$ cat config.mk
export PLATFORM = asap7
export DESIGN_NAME = mc_ctrl
export DESIGN_NICKNAME = d
export VERILOG_FILES = /design/src/rtl/mc_ctrl.sv
export SDC_FILE = /design/constraint.sdc
export NUM_CORES = 1
export LEC_CHECK = 0
export ABC_AREA = 1
export BUFFER_PORTS_ARGS = -buffer_cell BUFx2_ASAP7_75t_R
export CAP_MARGIN = 10
export CORE_MARGIN = 1.2
export CORE_UTILIZATION = 24
export CORNER = BC
export CTS_CLUSTER_SIZE = 25
export DETAILED_ROUTE_END_ITERATION = 8
export PLACE_DENSITY_LB_ADDON = 0.25
export SYNTH_ARGS = -nofsm -noshare
export SYNTH_HDL_FRONTEND = slang
export SYNTH_SLANG_ARGS = --single-unit
$ cat constraint.sdc
# times in ps, capacitances in fF
create_clock -name clk -period 230 [get_ports clk]
set_clock_uncertainty 10 [all_clocks]
set_input_delay 11.5 -clock clk [delete_from_list [all_inputs] [get_ports clk]]
set_output_delay 11.5 -clock clk [all_outputs]
set_load 3 [all_outputs]
$ cat src/rtl/mc_ctrl.sv
// Multi-cycle processor control unit: Moore FSM sequencing fetch, decode,
// execute, memory and write-back, with a few input-qualified strobes.
module mc_ctrl (
    input  logic       clk,
    input  logic       rst,
    input  logic [5:0] op,
    input  logic [5:0] funct,
    input  logic       zero,
    input  logic       mem_ready,
    output logic       pc_change,
    output logic       ir_write,
    output logic       mem_read,
    output logic       mem_write,
    output logic       i_or_d,
    output logic       reg_dst,
    output logic       mem_to_reg,
    output logic       reg_write,
    output logic       alu_src_a,
    output logic [1:0] pc_src,
    output logic [1:0] alu_src_b,
    output logic [2:0] alu_ctrl,
    output logic [3:0] state,
    output logic       illegal
);

    typedef enum logic [3:0] {
        S_IF      = 4'd0,
        S_ID      = 4'd1,
        S_MEM_ADR = 4'd2,
        S_MEM_RD  = 4'd3,
        S_WB_MEM  = 4'd4,
        S_MEM_WR  = 4'd5,
        S_EX_R    = 4'd6,
        S_WB_R    = 4'd7,
        S_EX_I    = 4'd8,
        S_WB_I    = 4'd9,
        S_BR      = 4'd10,
        S_JMP     = 4'd11
    } state_t;

    localparam logic [5:0] OP_RTYPE = 6'b000000;
    localparam logic [5:0] OP_LW    = 6'b100011;
    localparam logic [5:0] OP_SW    = 6'b101011;
    localparam logic [5:0] OP_ADDI  = 6'b001000;
    localparam logic [5:0] OP_BEQ   = 6'b000100;
    localparam logic [5:0] OP_J     = 6'b000010;

    localparam logic [2:0] ALU_ADD = 3'b010;
    localparam logic [2:0] ALU_SUB = 3'b110;
    localparam logic [2:0] ALU_AND = 3'b000;
    localparam logic [2:0] ALU_OR  = 3'b001;
    localparam logic [2:0] ALU_SLT = 3'b111;

    state_t state_q;
    state_t state_d;

    always_ff @(posedge clk or negedge rst) begin
        if (!rst) begin
            state_q <= S_IF;
        end else begin
            state_q <= state_d;
        end
    end

    assign state = state_q;

    always_comb begin
        state_d    = state_q;
        pc_change  = 1'b0;
        ir_write   = 1'b0;
        mem_read   = 1'b0;
        mem_write  = 1'b0;
        i_or_d     = 1'b0;
        reg_dst    = 1'b0;
        mem_to_reg = 1'b0;
        reg_write  = 1'b0;
        alu_src_a  = 1'b0;
        pc_src     = 2'b00;
        alu_src_b  = 2'b00;
        alu_ctrl   = 3'b000;
        illegal    = 1'b0;

        case (state_q)
            S_IF: begin
                mem_read  = 1'b1;
                alu_src_b = 2'b01;
                alu_ctrl  = ALU_ADD;
                ir_write  = mem_ready;
                pc_change = mem_ready;
                if (mem_ready) state_d = S_ID;
            end
            S_ID: begin
                alu_src_b = 2'b11;
                alu_ctrl  = ALU_ADD;
                case (op)
                    OP_LW, OP_SW: state_d = S_MEM_ADR;
                    OP_RTYPE:     state_d = S_EX_R;
                    OP_ADDI:      state_d = S_EX_I;
                    OP_BEQ:       state_d = S_BR;
                    OP_J:         state_d = S_JMP;
                    default: begin
                        illegal = 1'b1;
                        state_d = S_IF;
                    end
                endcase
            end
            S_MEM_ADR: begin
                alu_src_a = 1'b1;
                alu_src_b = 2'b10;
                alu_ctrl  = ALU_ADD;
                state_d   = (op == OP_LW) ? S_MEM_RD : S_MEM_WR;
            end
            S_MEM_RD: begin
                mem_read = 1'b1;
                i_or_d   = 1'b1;
                if (mem_ready) state_d = S_WB_MEM;
            end
            S_WB_MEM: begin
                reg_write  = 1'b1;
                mem_to_reg = 1'b1;
                state_d    = S_IF;
            end
            S_MEM_WR: begin
                mem_write = 1'b1;
                i_or_d    = 1'b1;
                if (mem_ready) state_d = S_IF;
            end
            S_EX_R: begin
                alu_src_a = 1'b1;
                case (funct)
                    6'b100010: alu_ctrl = ALU_SUB;
                    6'b100100: alu_ctrl = ALU_AND;
                    6'b100101: alu_ctrl = ALU_OR;
                    6'b101010: alu_ctrl = ALU_SLT;
                    default:   alu_ctrl = ALU_ADD;
                endcase
                state_d = S_WB_R;
            end
            S_WB_R: begin
                reg_write = 1'b1;
                reg_dst   = 1'b1;
                state_d   = S_IF;
            end
            S_EX_I: begin
                alu_src_a = 1'b1;
                alu_src_b = 2'b10;
                alu_ctrl  = ALU_ADD;
                state_d   = S_WB_I;
            end
            S_WB_I: begin
                reg_write = 1'b1;
                state_d   = S_IF;
            end
            S_BR: begin
                alu_src_a = 1'b1;
                alu_ctrl  = ALU_SUB;
                pc_src    = 2'b01;
                pc_change = zero;
                state_d   = S_IF;
            end
            S_JMP: begin
                pc_src    = 2'b10;
                pc_change = 1'b1;
                state_d   = S_IF;
            end
            default: state_d = S_IF;
        endcase

        // Reset forces every strobe low combinationally, even though the
        // held state is IF, whose decode would otherwise raise mem_read.
        if (!rst) begin
            pc_change  = 1'b0;
            ir_write   = 1'b0;
            mem_read   = 1'b0;
            mem_write  = 1'b0;
            i_or_d     = 1'b0;
            reg_dst    = 1'b0;
            mem_to_reg = 1'b0;
            reg_write  = 1'b0;
            alu_src_a  = 1'b0;
            pc_src     = 2'b00;
            alu_src_b  = 2'b00;
            alu_ctrl   = 3'b000;
            illegal    = 1'b0;
        end
    end

endmodule

==> Implementation_results.wiki, run 1 <==
{| class="wikitable"
! Metric !! Value
|-
| Run status || finished clean
|-
| Highest metal layer with signal wires || M5
|-
| Core outline area || 46.66 um2
|-
| Sequential share of the synthesized area || a little over an eighth
|-
| # diodes || 0
|-
| Category of the worst setup path launch point || flip-flop
|-
| Gate power share || 79.8%
|-
| WL final || 271 um
|-
| FP Rows || 25
|-
| Fraction of layout cells with a size suffix above 1 || 46.20%
|-
| Number of violations of the max-capacitance limit || 0
|-
| Layout overhead on the synthesized area || 43.73%
|-
| CTS-repair resized insts || 0
|-
| Top_reg_cell synth || DFFASRHQNx1_ASAP7_75t_R
|-
| Shortest clock period the worst path allows after layout || 215.1 ps
|-
| Via count of the routed design || ~1000
|-
| Avg WL per Cell || 1.303 um
|-
| Clock latency at the later pin of the worst-skew pair || approximately 25 ps
|-
| Power per unit of standard cell area || 20500 mW/mm2
|-
| Starting DRT DRC Count || 6
|-
| Maximum vdd ir drop || 0.003013 V
|-
| Highest-count cells in the layout ignoring fill and taps || 41 x BUFx2_ASAP7_75t_R, 20 x NOR2x1_ASAP7_75t_R, 13 x INVx1_ASAP7_75t_R
|-
| Sequential fraction of design power || 12.1%
|-
| I/O Pins || 37
|-
| Final hold violations || 0
|-
| Maximum net fanout on the critical path || 5
|-
| Clk slew on worst S/H paths || 7 ps
|-
| Weighted congestion at the end of routability-driven global placement || 0.5180
|-
| Die span in x || 9.362 um
|-
| Slew Limit Headroom || 82.90%
|-
| Leakage power figure || 9.920 nW
|-
| Actual transition at the worst max-transition pin || 54.72 ps
|-
| Sum of internal, switching and leakage power || roughly 0.34 mW
|-
| Die Outline Area || slightly below 90 um2
|-
| Share of flip-flops with an asynchronous set or reset after synthesis || 100.0%
|-
| Antenna violation net count after detailed routing || 0
|-
| DR WL M3 || between 100 and 150 um
|-
| Mapped cell area || 11.64 um2
|-
| Slack of the worst reg-to-reg path || 56 ps
|-
| Final Max Slew Viols || 0
|-
| Path class of the lowest-slack min-delay path || primary input to flip-flop
|-
| Post-route M2 wirelength || a little over 100 um
|-
| Final TNS setup || 0 ps
|-
| Kind of capture point of the worst setup path || output pin
|-
| Setup Viol. Count Final || 0
|-
| Commonest non-fill, non-tap cell in the layout || BUFx2_ASAP7_75t_R
|-
| Number of design rule violations left after detail routing || 0
|-
| Mean post-synth cell area || around 0.11 um2
|-
| Net Sw Frac || 54.85%
|-
| CTS tree || built
|-
| Global Route Usage Sum || about 4.0%
|-
| Num Clock Sinks || 4
|-
| DR vias/cell || roughly 4.9
|-
| Hold Startpoint || mem_ready
|-
| Maximum number of pins on one net before global-route repair || 13
|-
| Max Fclk || 4650 MHz
|-
| Cells on worst reg2reg path || 8
|-
| Num CTS Buffers || 3
|-
| Capture endpoint of the worst hold path || state[0]
|-
| Cell internal power dissipation || 0.1548 mW
|-
| Clock share of power || approximately 8.0%
|-
| Number of H-tree branching levels || 1
|-
| Post-layout net count || between 150 and 200
|-
| CP Data Arrival Time || 194 ps
|-
| Count of different cell masters after synthesis || 25
|-
| Root Driver || BUFx2_ASAP7_75t_R
|-
| Die H || 9.362 um
|-
| First-pass GRT wire length || 452 um
|-
| Estimated wirelength of the detail-placed design || 243 um
|-
| Count of buffers inserted at the top-level ports || 36
|-
| Number of global-route vias before repair || 1059
|-
| Required time of the critical path || 209 ps
|-
| Number of warnings issued by yosys || 1
|-
| Reg2Reg Capture Point || state[2]
|-
| RSZ-0062 raised after global routing || no
|-
| First-pass iteration count of the detailed router || 2
|-
| Hold slack || 1.357 ps
|-
| Power dissipated by switching net loads || 0.1881 mW
|-
| Inst Count DP || 197
|-
| Fin cells || 208
|-
| Final clock period utilization by the worst path || 93.51%
|-
| Post-Synthesis Cells || 109
|-
| Worst setup path category || flip-flop to output pin
|-
| Gr ovfl total || 0
|-
| Cell count of the worst hold path || 4
|-
| Number of flip-flops in the largest register || 4
|-
| Sum of M4 wire segment lengths after detailed routing || approximately 21 um
|-
| Clock Path Buffers || 2
|-
| Initial cell density of the core || 24.94%
|-
| R2R Path Start || state[1]
|-
| Number of synthesized register bits || 4
|}
power by group through the flow:
stage	clock network [mW]	registers [mW]	logic, mW
after detailed placement	0	0.0548	0.244
after CTS	0.0277	0.0481	0.264
after global placement	0	0.0549	0.244
final	0.0276	0.0416	0.274
after global routing	0.0291	0.0422	0.288
after floorplan	0	0.0535	0.192
through the flow:
| stage | cell area (um2) | setup slack, ps | util, % |
|---|---|---|---|
| floorplan | 11.77 | 47.79 | - |
| global placement | 15.78 | 27.98 | 33.81 |
| detailed placement | 15.78 | 26.66 | 33.81 |
| CTS | 16.58 | 2.658 | 35.53 |
| global route | 16.72 | 7.858 | 35.84 |
| finish | 16.72 | 14.94 | 35.84 |
metal layers:
layer	vias to the layer above	GRT usage, %
M3	40	8.476
M2	518	7.442
M6	0	0
M5	0	2.086
M7	-	0
M1	441	-
M4	24	1.119
cells in the mapped netlist, drive strengths merged, types with 2 or more instances:
cell type	count	share of area, %
DFFASRHQN	4	13
OA21	2	1.8
NAND3	5	6.9
AOI21	5	5.0
AND4	3	2.6
INV	21	10
AO21	5	3.9
NAND2	15	14
NOR2	25	21
AND3	7	5.3
OAI21	8	8.0
AND2	4	3.5
logic make-up (layout without fill, tap and decap cells):
logic type | after synthesis | after routing | synth area share [%]
AOI/OAI and AO/OA | 22 | 22 | 20.80
buffers and inverters | 22 | 68 | 11.03
DFF | 4 | 4 | 13.03
other | 1 | 4 | 0.3759
and+or+nand+nor | 60 | 60 | 54.76
worst max-delay path: stages, from the launching register on:
cell                     delay, ps
DFFASRHQNx1_ASAP7_75t_R         55
NAND2x1_ASAP7_75t_R             26
INVx3_ASAP7_75t_R               13
NAND2x2_ASAP7_75t_R             13
NAND2x1_ASAP7_75t_R             11
AO21x1_ASAP7_75t_R              19
AND2x4_ASAP7_75t_R              14
BUFx2_ASAP7_75t_R               16
area by class of cell:
type,count,area (um2)
multi-input combinational,82,8.792
clock buffer,3,0.2187
inverter,21,1.210
sequential,4,1.516
fill,256,29.93
tap,50,1.458
tie,4,0.1750
timing repair buffer,44,3.353
what timing repair did:
item                                    in CTS  in global routing
setup buffers                                5                  1
hold buffers                                 2                  0
cloned                                       0                  0
endpoints found under the setup margin       1                  2
hold endpoints to repair                     4                  0
how the worst max path moves through the flow:
stage,to,startpoint,cells past startpoint
6_report,alu_src_a,state[0],7
5_1_grt,alu_src_a,state[0],7
4_1_cts,alu_src_b[1],state[2],7
3_5_place_dp,alu_src_a,state[1],7
3_3_place_gp,alu_src_b[1],state[2],7
2_1_floorplan,alu_src_a,state[1],6
No activity file was read; power rests on OpenSTA's default activity.
==> run 2, diff against run 1 <==
clock period = 190 ps   (was 230 ps; I/O delays follow)
==> run 2 against run 1 <==
The run now ends with negative setup slack unresolved. Sequential power rose by 17%. Non-clock buffer count rose by 11. Worst setup slack got worse by 23 ps. Via count rose by 6.3%. Design area rose by 11%. Worst hold slack got worse by 0.86 ps. Clock power rose by 18%. Routed wire length rose by 3.3%. Die area did not move. Clock-buffer cell count did not move. Combinational power rose by 49%. Flip-flop and latch count did not move. Critical path type unchanged. Largest power group unchanged.
==> Implementation_results.wiki, run 2 (synthesized netlist as in run 1, its figures left out) <==
{| class="wikitable"
! Metric !! Value
|-
| Clk slew on worst S/H paths || 7 ps (about the same)
|-
| Die Outline Area || 87.65 um2 (unchanged)
|-
| Estimated wirelength of the detail-placed design || 250.1 um (was 243 um)
|-
| Gate power share || 83.4% (was 79.8%)
|-
| Initial cell density of the core || 24.94% (unchanged)
|-
| Cell internal power dissipation || 0.2444 mW (was 0.1548 mW)
|-
| Actual transition at the worst max-transition pin || 58.14 ps (was 54.72 ps)
|-
| Post-layout net count || 187 (was 176)
|-
| Starting DRT DRC Count || 6 (unchanged)
|-
| Num CTS Buffers || 3 (unchanged)
|-
| First-pass iteration count of the detailed router || 2 (unchanged)
|-
| FP Rows || 25 (unchanged)
|-
| Fraction of layout cells with a size suffix above 1 || 50.89% (was 46.20%)
|-
| Number of H-tree branching levels || 1 (unchanged)
|-
| Maximum number of pins on one net before global-route repair || 15 (was 13)
|-
| Maximum vdd ir drop || 0.003618 V (was 0.003013 V)
|-
| Root Driver || BUFx2_ASAP7_75t_R (unchanged)
|-
| Final clock period utilization by the worst path || 104.5%
|-
| Die H || 9.362 um (unchanged)
|-
| Kind of capture point of the worst setup path || output pin (unchanged)
|-
| Weighted congestion at the end of routability-driven global placement || 0.5132 (was 0.5180)
|-
| Setup Viol. Count Final || 9 (was 0)
|-
| Number of design rule violations left after detail routing || 0 (unchanged)
|-
| Post-layout util || 39.69% (was 35.84%)
|-
| Clock latency at the later pin of the worst-skew pair || 25 ps (about the same)
|-
| Final hold violations || 0 (unchanged)
|-
| Critical path launch point || state[0] (unchanged)
|-
| Leakage power figure || 12.33 nW (was 9.920 nW)
|-
| Worst setup path category || flip-flop to output pin (unchanged)
|-
| Run status || finished with violations (was finished clean)
|-
| Required time of the critical path || 171 ps (was 209 ps)
|-
| Max Fclk || just over 5000 MHz
|-
| WL final || 280 um (was 271 um)
|-
| # diodes || 0 (unchanged)
|-
| Hold Startpoint || mem_ready (unchanged)
|-
| Number of global-route vias before repair || 1041 (was 1059)
|-
| Category of the worst setup path launch point || flip-flop (unchanged)
|-
| I/O Pins || 37 (unchanged)
|-
| Antenna violation net count after detailed routing || 0 (unchanged)
|-
| Clock Path Buffers || 2 (unchanged)
|-
| Count of buffers inserted at the top-level ports || 36 (unchanged)
|-
| Path class of the lowest-slack min-delay path || primary input to flip-flop (unchanged)
|-
| CP Data Arrival Time || 179 ps (was 194 ps)
|-
| Num Clock Sinks || 4 (unchanged)
|-
| Slew Limit Headroom || 81.83% (was 82.90%)
|-
| Number of violations of the max-capacitance limit || 0 (unchanged)
|-
| CTS tree || built (unchanged)
|-
| Sum of internal, switching and leakage power || 0.4880 mW (was 0.3428 mW)
|-
| Avg WL per Cell || 1.279 um (was 1.303 um)
|-
| Net Sw Frac || 49.91% (was 54.85%)
|-
| R2R Path Start || state[0] (was state[1])
|-
| Die span in x || 9.362 um (unchanged)
|-
| Core outline area || 46.66 um2 (unchanged)
|-
| Final critical-path setup slack || -8.509 ps (was 14.94 ps)
|-
| Global Route Usage Sum || 4.046% (was 3.956%)
|-
| Filler cell count in the final layout || 255 (was 256)
|-
| DR vias/cell || 4.963 (was 4.918)
|-
| Gr ovfl total || 0 (unchanged)
|-
| Via count of the routed design || 1087 (was 1023)
|-
| Power dissipated by switching net loads || 0.2436 mW (was 0.1881 mW)
|-
| Highest-count cells in the layout ignoring fill and taps || 30 x BUFx2_ASAP7_75t_R, 19 x NOR2x1_ASAP7_75t_R, 17 x BUFx3_ASAP7_75t_R (was 41 x BUFx2_ASAP7_75t_R, 20 x NOR2x1_ASAP7_75t_R, 13 x INVx1_ASAP7_75t_R)
|-
| Power per unit of standard cell area || 26350 mW/mm2 (was 20500 mW/mm2)
|-
| Violations in the final reports || negative setup slack
|-
| Shortest clock period the worst path allows after layout || 198.5 ps
|-
| Final Max Slew Viols || 0 (unchanged)
|-
| Sequential fraction of design power || 10.0% (was 12.1%)
|-
| Clock share of power || 6.7% (was 8.0%)
|-
| Final TNS setup || -45.31 ps (was 0 ps)
|-
| Commonest non-fill, non-tap cell in the layout || BUFx2_ASAP7_75t_R (unchanged)
|-
| Number of flip-flops in the largest register || 4 (unchanged)
|-
| Maximum net fanout on the critical path || 3 (was 5)
|-
| RSZ-0062 raised after global routing || yes (was no)
|-
| First-pass GRT wire length || 453 um (was 452 um)
|-
| Layout overhead on the synthesized area || 59.15% (was 43.73%)
|}
[run 2: changes by cell type in the layout (fill, tap and decap cells not counted)]
cell | previous run | this run
BUFx4f_ASAP7_75t_R | 0 | 1
NAND2x1_ASAP7_75t_R | 10 | 9
BUFx2_ASAP7_75t_R | 41 | 30
BUFx6f_ASAP7_75t_R | 1 | 10
NAND2x2_ASAP7_75t_R | 5 | 6
NOR2x1_ASAP7_75t_R | 20 | 19
BUFx3_ASAP7_75t_R | 5 | 17
NOR2x2_ASAP7_75t_R | 5 | 6
[run 2: layout make-up]
cell class	count	area [um2]	share of cell area, %
Multi-Input combinational cell	82	8.908	48.11
Timing Repair Buffer	55	5.030	27.17
Sequential cell	4	1.516	8.189
Tap cell	50	1.458	7.874
Inverter	21	1.210	6.535
Clock buffer	3	0.2187	1.181
Tie cell	4	0.1750	0.9449
[run 2: power groups by stage]
stage	Sequential [mW]	Combinational [mW]	Clock, mW
6_report	0.0486	0.407	0.0326
5_1_grt	0.0492	0.424	0.0349
3_3_place_gp	0.0486	0.353	0
4_1_cts	0.0488	0.391	0.0327
3_5_place_dp	0.0485	0.354	0
2_1_floorplan	0.0648	0.233	0
[run 2: path summary, 6_finish.rpt]
kind / end / slack, ps / cells after the start
max: alu_src_b[1] / -9 / 6
min: state[0] / 0.5 / 4
max reg2reg: state[2] / 0.9 / 8
min reg2reg: state[1] / 54 / 4
max in group asynchronous: state[0] / 151 / 4
min in group asynchronous: state[1] / 8 / 4
[run 2: per-stage QoR]
step | worst slack (ps) | cell area (um2) | hold slack, ps | instances
finish | -8.509 | 18.52 | 0.4943 | 219
global route | -14.53 | 18.52 | 1.847 | 219
CTS | -9.464 | 18.20 | 0.1285 | 217
detailed placement | 6.274 | 16.59 | 16.69 | 205
global placement | 6.877 | 16.59 | 16.81 | 205
floorplan | 9.786 | 11.77 | -17.40 | 112
[run 2: repair_timing]
action,in CTS,in global routing
hold buffers,2,0
pin swaps,9,7
endpoints found under the hold margin,4,0
setup buffers,7,2
setup endpoints to repair,9,11
gates resized for setup,16,5
[run 2: critical path, cell delays in order, from the launching register on]
cell and delay [ps]:
DFFASRHQNx1_ASAP7_75t_R 55, BUFx3_ASAP7_75t_R 23, NOR2x2_ASAP7_75t_R 14, NAND2x2_ASAP7_75t_R 13
AND3x1_ASAP7_75t_R 20, NOR2x1_ASAP7_75t_R 8, BUFx3_ASAP7_75t_R 18
[run 2: metal layers]
layer  track usage (%)  up-vias  wire (um)
M5               2.280        0         16
M6                   0        0          0
M3               8.083       55        130
M7                   0        -          0
M2               7.939      549        108
M1                   -      463          -
M4               1.399       20         24
==> run 3, diff against run 2 <==
CELL_PAD_IN_SITES_DETAIL_PLACEMENT = 2   (was unset)
CELL_PAD_IN_SITES_GLOBAL_PLACEMENT = 2   (was unset)
==> run 3 against run 2 <==
The flow still finishes with violations (negative setup slack). Die area unchanged. Sequential power down 2%. Utilization up 0.75 points. Non-clock buffer count up 6. Sequential share of layout area down 0.15 points. Total power up 5.6%. Global-route usage up 1.4 points. Clock-buffer cell count unchanged. Clock power up 2%. Largest power group unchanged.
==> Implementation_results.wiki, run 3 (synthesized netlist as in run 1, its figures left out) <==
{| class="wikitable"
! Metric !! Value
|-
| Run status || finished with violations (unchanged)
|-
| Violations in the final reports || negative setup slack (unchanged)
|-
| Starting DRT DRC Count || 2 (was 6)
|-
| Initial cell density of the core || 24.94% (unchanged)
|-
| Avg WL per Cell || 1.622 um (was 1.279 um)
|-
| Weighted congestion at the end of routability-driven global placement || 0.4858 (was 0.5132)
|-
| Maximum net fanout on the critical path || 3 (unchanged)
|-
| Post-route M2 wirelength || 134 um (was 108 um)
|-
| Leakage power figure || 12.61 nW (was 12.33 nW)
|-
| Number of design rule violations left after detail routing || 0 (unchanged)
|-
| Maximum vdd ir drop || 0.003667 V (was 0.003618 V)
|-
| Highest-count cells in the layout ignoring fill and taps || 30 x BUFx2_ASAP7_75t_R, 27 x BUFx3_ASAP7_75t_R, 19 x NOR2x1_ASAP7_75t_R (was 30 x BUFx2_ASAP7_75t_R, 19 x NOR2x1_ASAP7_75t_R, 17 x BUFx3_ASAP7_75t_R)
|-
| DR vias/cell || 5.018 (was 4.963)
|-
| Final hold violations || 0 (unchanged)
|-
| Num CTS Buffers || 3 (unchanged)
|-
| Sum of M4 wire segment lengths after detailed routing || 20 um (was 24 um)
|-
| Clock Path Buffers || 2 (unchanged)
|-
| First-pass GRT wire length || 597 um (was 453 um)
|-
| Maximum number of pins on one net before global-route repair || 15 (unchanged)
|-
| Final critical-path setup slack || -10.48 ps (was -8.509 ps)
|-
| Commonest non-fill, non-tap cell in the layout || BUFx2_ASAP7_75t_R (unchanged)
|-
| Shortest clock period the worst path allows after layout || 200.5 ps (was 198.5 ps)
|-
| Actual transition at the worst max-transition pin || 57.20 ps (was 58.14 ps)
|-
| Max Fclk || 4988 MHz (was 5038 MHz)
|-
| DR WL M3 || 190 um (was 130 um)
|-
| Global Route Usage Sum || 5.425% (was 4.046%)
|-
| Number of H-tree branching levels || 1 (unchanged)
|-
| Number of global-route vias before repair || 1244 (was 1041)
|-
| Final clock period utilization by the worst path || 105.5% (was 104.5%)
|-
| Number of flip-flops in the largest register || 4 (unchanged)
|-
| Kind of capture point of the worst setup path || output pin (unchanged)
|-
| Final cell area excluding filler cells || 18.87 um2 (was 18.52 um2)
|-
| Final Max Slew Viols || 0 (unchanged)
|-
| Path class of the lowest-slack min-delay path || primary input to flip-flop (unchanged)
|-
| Final TNS setup || -46.85 ps (was -45.31 ps)
|-
| First-pass iteration count of the detailed router || 4 (was 2)
|-
| WL final || 365 um (was 280 um)
|-
| Worst setup path category || flip-flop to output pin (unchanged)
|-
| Layout overhead on the synthesized area || 62.15% (was 59.15%)
|-
| Clock latency at the later pin of the worst-skew pair || 25 ps (about the same)
|-
| Root Driver || BUFx2_ASAP7_75t_R (unchanged)
|-
| Sum of internal, switching and leakage power || 0.5153 mW (was 0.4880 mW)
|-
| FP Rows || 25 (unchanged)
|-
| Hold slack || 2.532 ps (was 0.4943 ps)
|-
| Antenna violation net count after detailed routing || 0 (unchanged)
|-
| Category of the worst setup path launch point || flip-flop (unchanged)
|-
| Gr ovfl total || 0 (unchanged)
|-
| RSZ-0062 raised after global routing || yes (unchanged)
|-
| Core outline area || 46.66 um2 (unchanged)
|-
| Die span in x || 9.362 um (unchanged)
|-
| Via count of the routed design || 1129 (was 1087)
|-
| Die Outline Area || 87.65 um2 (unchanged)
|-
| Die H || 9.362 um (unchanged)
|-
| Setup Viol. Count Final || 10 (was 9)
|-
| CP Data Arrival Time || 181 ps (was 179 ps)
|-
| # diodes || 0 (unchanged)
|-
| Count of buffers inserted at the top-level ports || 36 (unchanged)
|-
| Required time of the critical path || 171 ps (about the same)
|-
| Num Clock Sinks || 4 (unchanged)
|-
| Power per unit of standard cell area || 27310 mW/mm2 (was 26350 mW/mm2)
|-
| Number of violations of the max-capacitance limit || 0 (unchanged)
|-
| Area post-placement || 16.53 um2 (was 16.59 um2)
|-
| Fraction of layout cells with a size suffix above 1 || 52.57% (was 50.89%)
|-
| Clk slew on worst S/H paths || 7 ps (about the same)
|-
| Estimated wirelength of the detail-placed design || 310.4 um (was 250.1 um)
|-
| CTS tree || built (unchanged)
|-
| Post-layout net count || 193 (was 187)
|-
| I/O Pins || 37 (unchanged)
|-
| Slew Limit Headroom || 82.13% (was 81.83%)
|}
run 3: per-stage QoR:
step | instances | worst slack (ps) | util, %
floorplan | 112 | 9.786 | -
detailed placement | 205 | 6.943 | 35.44
global placement | 205 | 6.409 | 35.44
global route | 225 | -17.26 | 40.44
finish | 225 | -10.48 | 40.44
CTS | 219 | -10.20 | 39.28
run 3: cell type report:
class	instances	area (um2)
timing repair buffer	61	5.351
sequential	4	1.516
clock buffer	3	0.2187
tap	50	1.458
inverter	21	1.225
multi-input combinational	82	8.923
fill	317	27.79
tie	4	0.1750
run 3: per-layer routing:
| layer | GRT usage (%) | vias to the layer above | share of wire, % |
|---|---|---|---|
| M1 | - | 475 | - |
| M3 | 13.13 | 50 | 52 |
| M7 | 0 | - | 0 |
| M2 | 9.300 | 584 | 37 |
| M4 | 1.072 | 20 | 5.5 |
| M5 | 2.377 | 0 | 5.2 |
| M6 | 0 | 0 | 0 |
run 3: worst max-delay path: stages, from the launching register on:
cell                     delay [ps]
DFFASRHQNx1_ASAP7_75t_R          44
BUFx3_ASAP7_75t_R                18
NAND2x1_ASAP7_75t_R              14
INVx3_ASAP7_75t_R                10
NAND2x2_ASAP7_75t_R              13
NAND2x1_ASAP7_75t_R              10
AO21x1_ASAP7_75t_R               18
AND2x4_ASAP7_75t_R               15
BUFx6f_ASAP7_75t_R               12
run 3: path summary, 6_finish.rpt:
kind	start	endpoint	slack, ps	cells past startpoint
setup / recovery	state[1]	alu_src_a	-10	8
hold / removal	mem_ready	state[2]	3	4
setup reg to reg	state[0]	state[2]	2	8
hold reg to reg	state[2]	state[2]	55	4
max in group asynchronous	rst	state[3]	150	4
min in group asynchronous	rst	state[2]	9	4
run 3: repair_timing:
action | CTS | global route
setup buffers | 9 | 6
gates resized for setup | 21 | 1
pin swaps | 15 | 9
hold buffers | 2 | 0
setup endpoints to repair | 9 | 14
hold endpoints to repair | 4 | 0
run 3: power breakdown:
group | total (mW) | leakage (nW) | internal [mW] | switching [mW]
clock | 0.0333 | 0.130 | 0.0207 | 0.0126
combinational | 0.434 | 12.1 | 0.200 | 0.234
sequential | 0.0477 | 0.426 | 0.0379 | 0.00973
total | 0.515 | 12.6 | 0.259 | 0.256
